--- src/rtl/sensor_level_quantizer.sv ---
// sensor_level_quantizer: turns raw ADC samples from four environmental
// sensors into debounced 2-bit levels. Each accepted sample takes three
// clocks (IDLE -> CLASSIFY -> UPDATE). CLASSIFY counts the thresholds the
// sample clears, with hysteresis around the committed level. UPDATE runs
// the persistence filter for the addressed channel only.
// Optional feature: define SQ_STALE_DETECT_EN to add per-channel stale
// timeout counters; without it level_stale is tied to zero.
module sensor_level_quantizer #(
  parameter int unsigned DATA_W       = 8,
  parameter int unsigned T1           = 64,
  parameter int unsigned T2           = 128,
  parameter int unsigned T3           = 192,
  parameter int unsigned HYST         = 4,
  parameter int unsigned PERSIST      = 3,
  parameter int unsigned STALE_CYCLES = 1000000
) (
  input  logic              clk,
  input  logic              rst,
  input  logic              sample_valid,
  output logic              sample_ready,
  input  logic [1:0]        sample_ch,
  input  logic [DATA_W-1:0] sample_data,
  output logic [1:0]        level_temperature,
  output logic [1:0]        level_humidity,
  output logic [1:0]        level_light,
  output logic [1:0]        level_soil,
  output logic [3:0]        level_seen,
  output logic [3:0]        level_change,
  output logic [3:0]        level_stale
);

  localparam int unsigned CMP_W = DATA_W + 1;
  localparam int unsigned CNT_W = $clog2(PERSIST + 1);
  localparam logic [CNT_W-1:0] PERSIST_CNT = CNT_W'(PERSIST);

  typedef enum logic [1:0] {IDLE, CLASSIFY, UPDATE} state_t;

  state_t              state_q, state_d;
  logic [1:0]          ch_q, ch_d;
  logic [DATA_W-1:0]   data_q, data_d;
  logic [1:0]          cand_q, cand_d;
  logic [1:0]          hits;

  logic [1:0]          level_q [4];
  logic [1:0]          level_d [4];
  logic [1:0]          pend_q  [4];
  logic [1:0]          pend_d  [4];
  logic [CNT_W-1:0]    cnt_q   [4];
  logic [CNT_W-1:0]    cnt_d   [4];
  logic [CNT_W-1:0]    cnt_next;
  logic [3:0]          seen_q, seen_d;
  logic [3:0]          change_q, change_d;

  // Threshold idx (0..2 for T1..T3) in DATA_W+1 bits: lowered by HYST
  // (floored at 0) once the committed level is at or above it, otherwise
  // raised by HYST (capped at 2^DATA_W, which no sample can reach).
  function automatic logic [CMP_W-1:0] threshold(input int idx, input logic at_or_below);
    longint unsigned t;
    longint unsigned lim;
    longint unsigned full;
    case (idx)
      0:       t = 64'(T1);
      1:       t = 64'(T2);
      default: t = 64'(T3);
    endcase
    full = 64'(1) << DATA_W;
    if (at_or_below) begin
      lim = (t > 64'(HYST)) ? t - 64'(HYST) : 64'(0);
    end else begin
      lim = t + 64'(HYST);
      if (lim > full) lim = full;
    end
    return CMP_W'(lim);
  endfunction

  // Handshake FSM: accept in IDLE, then one cycle each to classify and update.
  always_comb begin
    // NOTE: every variable gets a default before any branch so that no path
    // leaves it unassigned, which would otherwise infer a latch.
    state_d      = state_q;
    ch_d         = ch_q;
    data_d       = data_q;
    sample_ready = 1'b0;
    case (state_q)
      IDLE: begin
        sample_ready = 1'b1;
        if (sample_valid) begin
          ch_d    = sample_ch;
          data_d  = sample_data;
          state_d = CLASSIFY;
        end
      end
      CLASSIFY: state_d = UPDATE;
      UPDATE:   state_d = IDLE;
      default:  state_d = IDLE;
    endcase
  end

  // Candidate level: number of thresholds cleared, hysteresis keyed to the
  // committed level of the captured channel.
  always_comb begin
    cand_d = cand_q;
    hits   = '0;
    if (state_q == CLASSIFY) begin
      for (int i = 0; i < 3; i++) begin
        if ({1'b0, data_q} >= threshold(i, i < int'(level_q[ch_q]))) hits = hits + 2'd1;
      end
      cand_d = hits;
    end
  end

  // Persistence filter for the addressed channel; all others hold.
  always_comb begin
    level_d  = level_q;
    pend_d   = pend_q;
    cnt_d    = cnt_q;
    seen_d   = seen_q;
    change_d = '0;
    cnt_next = '0;
    if (state_q == UPDATE) begin
      if (!seen_q[ch_q]) begin
        level_d[ch_q] = cand_q;
        seen_d[ch_q]  = 1'b1;
        cnt_d[ch_q]   = '0;
      end else if (cand_q == level_q[ch_q]) begin
        cnt_d[ch_q] = '0;
      end else begin
        if (cnt_q[ch_q] == '0 || cand_q != pend_q[ch_q]) begin
          pend_d[ch_q] = cand_q;
          cnt_next     = CNT_W'(1);
        end else begin
          cnt_next = cnt_q[ch_q] + CNT_W'(1);
        end
        if (cnt_next == PERSIST_CNT) begin
          level_d[ch_q]  = cand_q;
          cnt_d[ch_q]    = '0;
          change_d[ch_q] = 1'b1;
        end else begin
          cnt_d[ch_q] = cnt_next;
        end
      end
    end
  end

  // FSM state and captured sample registers.
  always_ff @(posedge clk or posedge rst) begin
    // NOTE: sequential state uses non-blocking assignments so every register
    // samples pre-edge values regardless of statement order.
    if (rst) begin
      state_q <= IDLE;
      ch_q    <= '0;
      data_q  <= '0;
      cand_q  <= '0;
    end else begin
      state_q <= state_d;
      ch_q    <= ch_d;
      data_q  <= data_d;
      cand_q  <= cand_d;
    end
  end

  // Per-channel committed level, pending candidate, counter, seen and pulse.
  always_ff @(posedge clk or posedge rst) begin
    if (rst) begin
      // NOTE: these small per-channel arrays are reset element by element
      // because their reset values are architecturally visible.
      for (int i = 0; i < 4; i++) begin
        level_q[i] <= 2'd2;
        pend_q[i]  <= '0;
        cnt_q[i]   <= '0;
      end
      seen_q   <= '0;
      change_q <= '0;
    end else begin
      level_q  <= level_d;
      pend_q   <= pend_d;
      cnt_q    <= cnt_d;
      seen_q   <= seen_d;
      change_q <= change_d;
    end
  end

  assign level_temperature = level_q[0];
  assign level_humidity    = level_q[1];
  assign level_light       = level_q[2];
  assign level_soil        = level_q[3];
  assign level_seen        = seen_q;
  assign level_change      = change_q;

`ifdef SQ_STALE_DETECT_EN
  localparam int unsigned STALE_W = $clog2(STALE_CYCLES + 1);
  localparam logic [STALE_W-1:0] STALE_MAX = STALE_W'(STALE_CYCLES);

  logic [STALE_W-1:0] stale_cnt_q [4];

  // Saturating idle counters, cleared when a sample for the channel updates.
  always_ff @(posedge clk or posedge rst) begin
    if (rst) begin
      for (int i = 0; i < 4; i++) stale_cnt_q[i] <= '0;
    end else begin
      for (int i = 0; i < 4; i++) begin
        if (state_q == UPDATE && ch_q == 2'(i)) stale_cnt_q[i] <= '0;
        else if (stale_cnt_q[i] != STALE_MAX) stale_cnt_q[i] <= stale_cnt_q[i] + STALE_W'(1);
      end
    end
  end

  // Stale flag follows its counter, so it drops together with the clear.
  always_comb begin
    level_stale = '0;
    for (int i = 0; i < 4; i++) level_stale[i] = (stale_cnt_q[i] == STALE_MAX);
  end
`else
  assign level_stale = '0;
`endif

endmodule

--- config.mk ---
export PLATFORM = ihp-sg13g2
export DESIGN_NAME = sensor_level_quantizer
export DESIGN_NICKNAME = d
export VERILOG_FILES = /design/src/rtl/sensor_level_quantizer.sv
export SDC_FILE = /design/constraint.sdc
export NUM_CORES = 1
export LEC_CHECK = 0
export BUFFER_PORTS_ARGS = -buffer_cell sg13g2_buf_2
export CORE_MARGIN = 22
export CORE_UTILIZATION = 50
export DETAILED_ROUTE_END_ITERATION = 7
export PLACE_DENSITY_LB_ADDON = 0.2
export SLEW_MARGIN = 20
export SYNTH_ARGS = -nofsm -noshare
export SYNTH_HDL_FRONTEND = slang
export SYNTH_SLANG_ARGS = --single-unit
--- constraint.sdc ---
create_clock -name clk -period 1.5 [get_ports clk]
set_clock_uncertainty 0.05 [all_clocks]
set_input_delay 0.3 -clock clk [delete_from_list [all_inputs] [get_ports clk]]
set_output_delay 0.3 -clock clk [all_outputs]
set_load 0.01 [all_outputs]
==> metrics.csv, run 1 <==
metric,value,unit
htree_levels,3,
critPathCaptureType,register,
outcome,"finished, final reports clean",
cts_buffers,9,
yosys.area.top_type,dfrbpq_1,
antenna_left,0,
multi_input_area,0.001780,mm^2
ys_seq_area_frac,0.5092,
setup_slack,95.30,ps
worstMarginPinSlew,332.8,ps
core_area,0.008317,mm^2
vias,1761,
grt_pass1_vias,1887,
pwr_density_cell,772.4,mW/mm^2
critPathMaxFanout,4,
finalHoldViolations,0,
avgViaCountPerCell,6.031,
finalCritPeriodShare,0.9365,
cts_tree,done,
rr_endpoint,pend_q[2],
nFillCells,467,
netlist_area,0.004233,mm^2
routed_wl,7131,um
p_leak,241.9,nW
first_pass_iters,4,
setup.worst_path.class,register to register,
fp-row-count,24,
setup.worst_path.end,pend_q[2],
grt_pass1_wl,11370,um
taps,0,
crit_path_start,ch_q[0],
dr.first_iter.drc_count,59,
drv_fanout,0,
track_usage,0.05642,
critPathRequiredTime,1560,ps
clkLatencyLatePin,220,ps
syn_inst,222,
place_area,0.004639,mm^2
gp_congestion,0.4767,
drive_gt1_frac,0.1952,
path_clk_slew,40,ps
register_area,0.002159,mm^2
dp_hpwl,5537,um
setup_violations,0,
r2r_setup_slack,100,ps
ys.flop_type,dfrbpq_1,
antenna_found_initial,0,
max-clock-path-buffers,2,
drv_slew,0,
slew-limit-headroom,0.8673,
nets,303,
avgSynthCellArea,19.07,um^2
cts_hold_buf,0,
ys_ff_latch,44,
cts.sink_count,44,
synth_top_cells_by_area,"dfrbpq_1 51%, mux2_1 7.3%, mux4_1 6.3%, nand4_1 4.6%, nand2_1 3.4%",
arrival,1460,ps
fmax,0.7119,GHz
hold_class,input port to register,
fin_setup_tns,0,ps
die_h,136.0,um
drc,0,
start_kind,register,
reg2reg_depth,7,
portBuffers,27,
reg2reg_from,ch_q[0],
finalCriticalPeriod,1405,ps
antenna_cells,0,
post-place-ws,17.97,ps
wl_per_cell,24.42,um
die_x,136.0,um
ys_warn_count,1,
io_pins,34,
design_area,0.004835,mm^2
root_buffer,buf_4,
start_util,0.5089,
die-area,0.01850,mm^2
yosysUniqueCellTypes,29,
synth_top_area_share,0.5092,
grt_max_degree,9,
ir_drop,0.007052,V
drv_cap,0,
area.growth.synth_to_final,14.23,%
grt_overflow,0,
rsz0062_at_grt,false,
[cell type report]
| cell class | instances | share of cell area |
|---|---|---|
| clock inverters | 4 | 0.004503 |
| tie cells | 4 | 0.006004 |
| inverters | 11 | 0.01238 |
| multi-input cells | 150 | 0.3681 |
| repair buffers | 70 | 0.1355 |
| clock buffers | 9 | 0.02702 |
| flip-flops and latches | 44 | 0.4465 |
[metrics by stage]
step	instances	total power [W]	util	hold WS (ps)
after CTS	289	0.003748	0.5761	168.9
after global routing	292	0.003937	0.5814	169.8
after global placement	276	0.003244	0.5578	221.8
final	292	0.003735	0.5814	182.4
after detailed placement	276	0.003264	0.5578	231.5
after floorplan	225	0.002974	-	212.2
[cells in the mapped netlist, drive strengths merged, types with 3 or more instances]
library cell  count
dfrbpq           44
nand3            16
nor2             12
a21oi             9
nand2b            9
buf              15
o21ai             6
nand3b           10
nor3              5
nor2b             8
xnor2             3
a22oi             5
mux2             17
nand2            20
inv              11
nand4            18
mux4              7
[registers in the layout, summed over array words and instances, names as in the netlist]
signal,cells
cnt_q,8
pend_q,8
data_q,6
level_change,4
level_seen,4
cand_q,2
ch_q,2
level_humidity,2
level_light,2
level_soil,2
level_temperature,2
state_q,2
[how the worst min path moves through the flow]
stage,startpoint,endpoint,slack (ps),cells after the start
3_5_place_dp,cnt_q[1],cnt_q[1],230,2
3_3_place_gp,cnt_q[1],cnt_q[1],220,2
4_1_cts,sample_valid,state_q[0],170,3
5_1_grt,sample_valid,state_q[0],170,3
2_1_floorplan,cnt_q[3],cnt_q[3],210,2
6_report,sample_valid,state_q[0],180,3
[repair_timing]
| action | in CTS | in global routing |
|---|---|---|
| setup buffers | 0 | 3 |
| resized for setup | 0 | 4 |
| endpoints found under the setup margin | 0 | 24 |
[worst max-delay path, stage by stage, from the launching register on]
cell and delay [ps]:
dfrbpq_2 230, buf_4 130, mux4_1 240, or2_2 140
nand3_1 80, nand4_1 150, buf_4 130, mux2_1 140
[where the power goes]
part	total [W]	switching [W]	internal (W)
clock network	0.000476	0.000247	0.000228
logic	0.00114	0.000545	0.000597
registers	0.00212	0.000156	0.00196
total	0.00373	0.000948	0.00279
[placed cells by master (no fill, tap or decap), drive strengths merged, types with 2 or more instances in the layout]
cell type | synthesis | layout
nor2 | 12 | 12
dfrbpq | 44 | 44
nor3 | 5 | 5
or2 | 2 | 2
a21oi | 9 | 9
nand2b | 9 | 9
xnor2 | 3 | 3
nand3b | 10 | 10
nand2 | 20 | 20
inv | 11 | 15
mux4 | 7 | 7
buf | 15 | 79
tielo | 1 | 4
o21ai | 6 | 6
nand3 | 16 | 16
nor2b | 8 | 8
a22oi | 5 | 5
mux2 | 17 | 17
nand4 | 18 | 18
[logic make-up after synthesis]
kind of cell | count (synthesis) | share of synthesized area
AO/OA/AOI/OAI | 20 | 0.04754
XOR/XNOR | 4 | 0.01372
buffers and inverters | 27 | 0.06987
flip-flops | 44 | 0.5092
multiplexers | 24 | 0.1359
other | 1 | 0.001715
AND/OR/NAND/NOR | 102 | 0.2220
[metal layers]
layer / vias to the layer above / track usage / wire length (um)
Metal4: 0 / 0 / 99
Metal3: 21 / 0.08995 / 3128
Metal1: 961 / - / -
Metal5: - / 0 / 0
Metal2: 779 / 0.1423 / 3904
Power figures use the tool's default switching activity.
==> run 2, diff against run 1 <==
==> constraint.sdc (replaced) <==
create_clock -name clk -period 1.5 [get_ports clk]
set_clock_uncertainty 0.05 [all_clocks]
set_input_delay 0.075 -clock clk [delete_from_list [all_inputs] [get_ports clk]]
set_output_delay 0.075 -clock clk [all_outputs]
set_load 0.01 [all_outputs]
==> metrics.csv, run 2 (synthesized netlist as in run 1, its figures left out) <==
metric,value,unit,change
grt_pass1_vias,1972,,+4.5%
hold_class,input port to async pin,,
finalHoldViolations,0,,unchanged
dp_hpwl,5646,um,+2.0%
rr_endpoint,pend_q[4],,
antenna_cells,0,,unchanged
drv_fanout,0,,unchanged
die-area,0.01850,mm^2,unchanged
design_area,0.004937,mm^2,+2.1%
dr.first_iter.drc_count,58,,-1.7%
routed_wl,7487,um,+5.0%
die_x,136.0,um,unchanged
wl_per_cell,24.96,um,+2.2%
wl_metal4,102,um,+3.0%
p_total,0.003769,W,+0.93%
grt_pass1_wl,11870,um,+4.4%
critPathMaxFanout,7,,+3
root_buffer,buf_4,,
worstMarginPinSlew,348.9,ps,+16.15 ps
drc,0,,unchanged
path_clk_slew,50,ps,about the same
finalCriticalPeriod,1428,ps,+23.39 ps
post-place-ws,27.34,ps,+9.378 ps
drv_cap,0,,unchanged
rsz0062_at_grt,true,,
final_common_cell,dfrbpq_1,,
drive_gt1_frac,0.1733,,-0.02187
reg2reg_depth,7,,unchanged
routed-wl-metal3,3248,um,+3.8%
p_leak,241.8,nW,about the same
area.growth.synth_to_final,16.63,%,
fp-row-count,24,,unchanged
nets,311,,+2.6%
cts.sink_count,44,,unchanged
antenna_found_initial,0,,unchanged
setup_slack,71.91,ps,-23.39 ps
setup_violations,0,,unchanged
largestRegisters,"cnt_q (8), pend_q (8), data_q (6)",,
wl_metal2,4135,um,+5.9%
start_util,0.5089,,unchanged
start_kind,register,,
reg2reg_from,ch_q[1],,
clkLatencyLatePin,240,ps,+20 ps
antenna_left,0,,unchanged
core_area,0.008317,mm^2,unchanged
dr.max_layer_used,Metal4,,
dp_cells,277,,+0.36%
die_h,136.0,um,unchanged
cts_buffers,9,,unchanged
critPathRequiredTime,1570,ps,about the same
gp_congestion,0.4769,,about the same
fin_cells,300,,+2.7%
vias,1859,,+5.6%
avgViaCountPerCell,6.197,,+2.7%
critPathCaptureType,register,,
first_pass_iters,4,,unchanged
grt_max_degree,9,,unchanged
grt_overflow,0,,unchanged
io_pins,34,,unchanged
pwr_density_cell,763.5,mW/mm^2,-1.2%
final_core_util,0.5936,,+0.01222
most-common-layout-cells,"42 x dfrbpq_1, 33 x buf_2, 31 x buf_1",,
ir_drop,0.007050,V,about the same
drv_slew,0,,unchanged
place_area,0.004614,mm^2,-0.55%
r2r_setup_slack,70,ps,-20 ps
slew-limit-headroom,0.8608,,-0.006441
htree_levels,3,,unchanged
max-clock-path-buffers,2,,unchanged
fmax,0.7002,GHz,-1.6%
taps,0,,unchanged
portBuffers,27,,unchanged
finalCritPeriodShare,0.9521,,+0.01560
setup.worst_path.class,register to register,,
arrival,1500,ps,+40 ps
outcome,"finished, final reports clean",,
cts_tree,done,,
track_usage,0.05941,,+0.002990
run 2: how the worst max path moves through the flow:
stage,start,end,slack [ps],depth (start not counted)
final,ch_q[1],pend_q[4],70,7
after floorplan,ch_q[0],pend_q[4],140,6
after global placement,ch_q[0],pend_q[1],40,6
after global routing,ch_q[0],cnt_q[7],-2,7
after CTS,ch_q[0],pend_q[6],6,7
after detailed placement,ch_q[0],pend_q[1],30,6
run 2: final cells by class:
cell class              count  area (um^2)
clock inverters             4        21.77
flip-flops and latches     44         2159
repair buffers             78        762.0
tie cells                   4        29.03
clock buffers               9        130.6
multi-input cells         150         1774
inverters                  11        59.88
fillers                   441         3380
run 2: power by group:
part / internal [W] / switching, W / total, W
sequential: 0.00196 / 0.000153 / 0.00211
clock: 0.000228 / 0.000257 / 0.000485
combinational: 0.000605 / 0.000565 / 0.00117
run 2: metal layers:
metal,global-route usage,up-vias
Metal1,-,980
Metal2,0.1565,856
Metal3,0.08975,23
Metal4,0,0
Metal5,0,-
run 2: stage by stage:
stage	TNS, ps	hold slack (ps)
floorplan	0	156.3
global placement	0	184.9
detailed placement	0	185.4
CTS	0	137.0
global route	-1.629	161.5
finish	0	129.6
run 2: critical path: stages (launching register included):
cell and delay, ps:
dfrbpq_2 210, buf_8 100, mux4_1 230, xnor2_1 130
nand3_1 190, nand4_1 90, buf_1 120, mux2_1 170
run 2: timing repair:
item | CTS | global route
gates resized for setup | 0 | 3
setup endpoints to repair | 0 | 24
setup buffers | 0 | 2
hold endpoints to repair | 9 | 0
hold buffers | 9 | 0
==> run 3, diff against run 2 <==
--- a/config.mk
+++ b/config.mk
@@ -9,7 +9,7 @@
 export CORE_MARGIN = 22
 export CORE_UTILIZATION = 50
 export DETAILED_ROUTE_END_ITERATION = 7
-export PLACE_DENSITY_LB_ADDON = 0.2
+export PLACE_DENSITY_LB_ADDON = 0.05
 export SLEW_MARGIN = 20
 export SYNTH_ARGS = -nofsm -noshare
 export SYNTH_HDL_FRONTEND = slang
==> metrics.csv, run 3 (synthesized netlist as in run 1, its figures left out) <==
metric,value,unit,change
routed_wl,7775,um,+3.8%
die_h,136.0,um,unchanged
holdPathEnd,state_q[0],,
die-area,0.01850,mm^2,unchanged
cts_buffers,9,,unchanged
finalCriticalPeriod,1419,ps,-9.564 ps
max_stage_delay,240,ps,about the same
start_util,0.5089,,unchanged
reg2reg_from,ch_q[1],,
r2r_setup_slack,80,ps,about the same
die_x,136.0,um,unchanged
vias,1891,,+1.7%
rr_endpoint,pend_q[4],,
drv_slew,0,,unchanged
clkLatencyLatePin,230,ps,about the same
critPathCaptureType,register,,
setup_violations,0,,unchanged
pwr_density_cell,762.7,mW/mm^2,about the same
path_clk_slew,50,ps,about the same
nets,309,,-0.64%
grt_pass1_vias,1850,,-6.2%
fin_setup_tns,0,ps,unchanged
core_area,0.008317,mm^2,unchanged
area.growth.synth_to_final,16.97,%,
htree_levels,3,,unchanged
cts_tree,done,,
wl_per_cell,26.09,um,+4.5%
hold_class,input port to register,,
max-clock-path-buffers,2,,unchanged
most-common-layout-cells,"43 x dfrbpq_1, 31 x buf_2, 28 x buf_1",,
drv_fanout,0,,unchanged
p_leak,242.1,nW,+0.12%
slew-limit-headroom,0.8507,,-0.01016
ir_drop,0.006100,V,-13%
arrival,1480,ps,-20 ps
reg2reg_depth,7,,unchanged
cp_slowest_cell,mux4_1,,
grt_overflow,0,,unchanged
fp-row-count,24,,unchanged
hold_start,sample_valid,,
portBuffers,27,,unchanged
finalHoldViolations,0,,unchanged
first_pass_iters,5,,+1
p_total,0.003777,W,+0.20%
start_kind,register,,
worstMarginPinSlew,374.4,ps,+25.47 ps
setup.worst_path.class,register to register,,
drv_cap,0,,unchanged
avgViaCountPerCell,6.346,,+2.4%
fmax,0.7050,GHz,+0.67%
design_area,0.004952,mm^2,+0.29%
grt_pass1_wl,12320,um,+3.8%
taps,0,,unchanged
finalCritPeriodShare,0.9457,,-0.006376
antenna_left,0,,unchanged
dr.first_iter.drc_count,114,,+97%
largestRegisters,"cnt_q (8), pend_q (8), data_q (6)",,
drive_gt1_frac,0.1812,,+0.007875
critPathMaxFanout,4,,-3
root_buffer,buf_4,,
crit_path_cell_trace,buf_2 -> mux4_1 -> xnor2_1 -> nand3_1 -> nand4_1 -> buf_4 -> mux2_1,,
dp_hpwl,5968,um,+5.7%
antenna_cells,0,,unchanged
antenna_found_initial,0,,unchanged
critPathRequiredTime,1570,ps,about the same
worstHoldPathCells,3,,
cts.sink_count,44,,unchanged
grt_max_degree,9,,unchanged
final_common_cell,dfrbpq_1,,
io_pins,34,,unchanged
rsz0062_at_grt,true,,
place_area,0.004618,mm^2,about the same
gp_congestion,0.4737,,-0.67%
outcome,"finished, final reports clean",,
track_usage,0.06201,,+0.002595
drc,0,,unchanged
## run 3: worst max-delay path, delay by kind of cell (launching register included)
kind	cells	cell delay, ps
muxes	2	390
xor gates and xnor gates	1	120
buffers and inverters	2	240
DFF	1	210
and+or+nand+nor	2	300
## run 3: power by group
part / total [W] / switching [W] / internal (W)
Sequential: 0.00212 / 0.000164 / 0.00196
Clock: 0.000488 / 0.000260 / 0.000228
Combinational: 0.00117 / 0.000567 / 0.000598
Total: 0.00378 / 0.000990 / 0.00279
## run 3: final cells by class
type,instances,area (um^2)
Clock buffer,9,130.6
Clock inverter,4,21.77
Fill cell,431,3366
Inverter,11,59.88
Multi-Input combinational cell,150,1780
Sequential cell,44,2157
Tie cell,4,29.03
Timing Repair Buffer,76,772.9
## run 3: worst max path at each step
| stage | from | endpoint | slack, ps | cells past startpoint |
|---|---|---|---|---|
| after global routing | ch_q[1] | level_light[0] | -4 | 6 |
| after CTS | ch_q[0] | level_light[1] | 40 | 8 |
| after global placement | ch_q[0] | level_light[1] | -9 | 8 |
| final | ch_q[1] | pend_q[4] | 80 | 7 |
| after floorplan | ch_q[0] | pend_q[4] | 140 | 6 |
| after detailed placement | ch_q[0] | level_light[1] | -40 | 8 |
## run 3: stage by stage
stage	utilization	setup WS, ps	cells	hold slack [ps]
3_3_place_gp	0.5552	-8.699	274	216.3
2_1_floorplan	-	137.5	225	156.3
6_report	0.5953	81.47	298	87.13
4_1_cts	0.5901	36.97	295	70.67
3_5_place_dp	0.5552	-43.43	274	221.0
5_1_grt	0.5953	-4.251	298	80.96
## run 3: repair_timing
item | in CTS | in global routing
setup buffers | 0 | 3
hold buffers | 8 | 0
endpoints found under the setup margin | 10 | 9
resized for setup | 2 | 4
endpoints found under the hold margin | 8 | 0
pin swaps | 0 | 1
## run 3: layer usage
metal   vias to the layer above  wire [um]  track usage
Metal4                        0        259    0.0007876
Metal1                      972          -            -
Metal2                      865       4475       0.1720
Metal3                       54       3040      0.08661
Metal5                        -          0            0
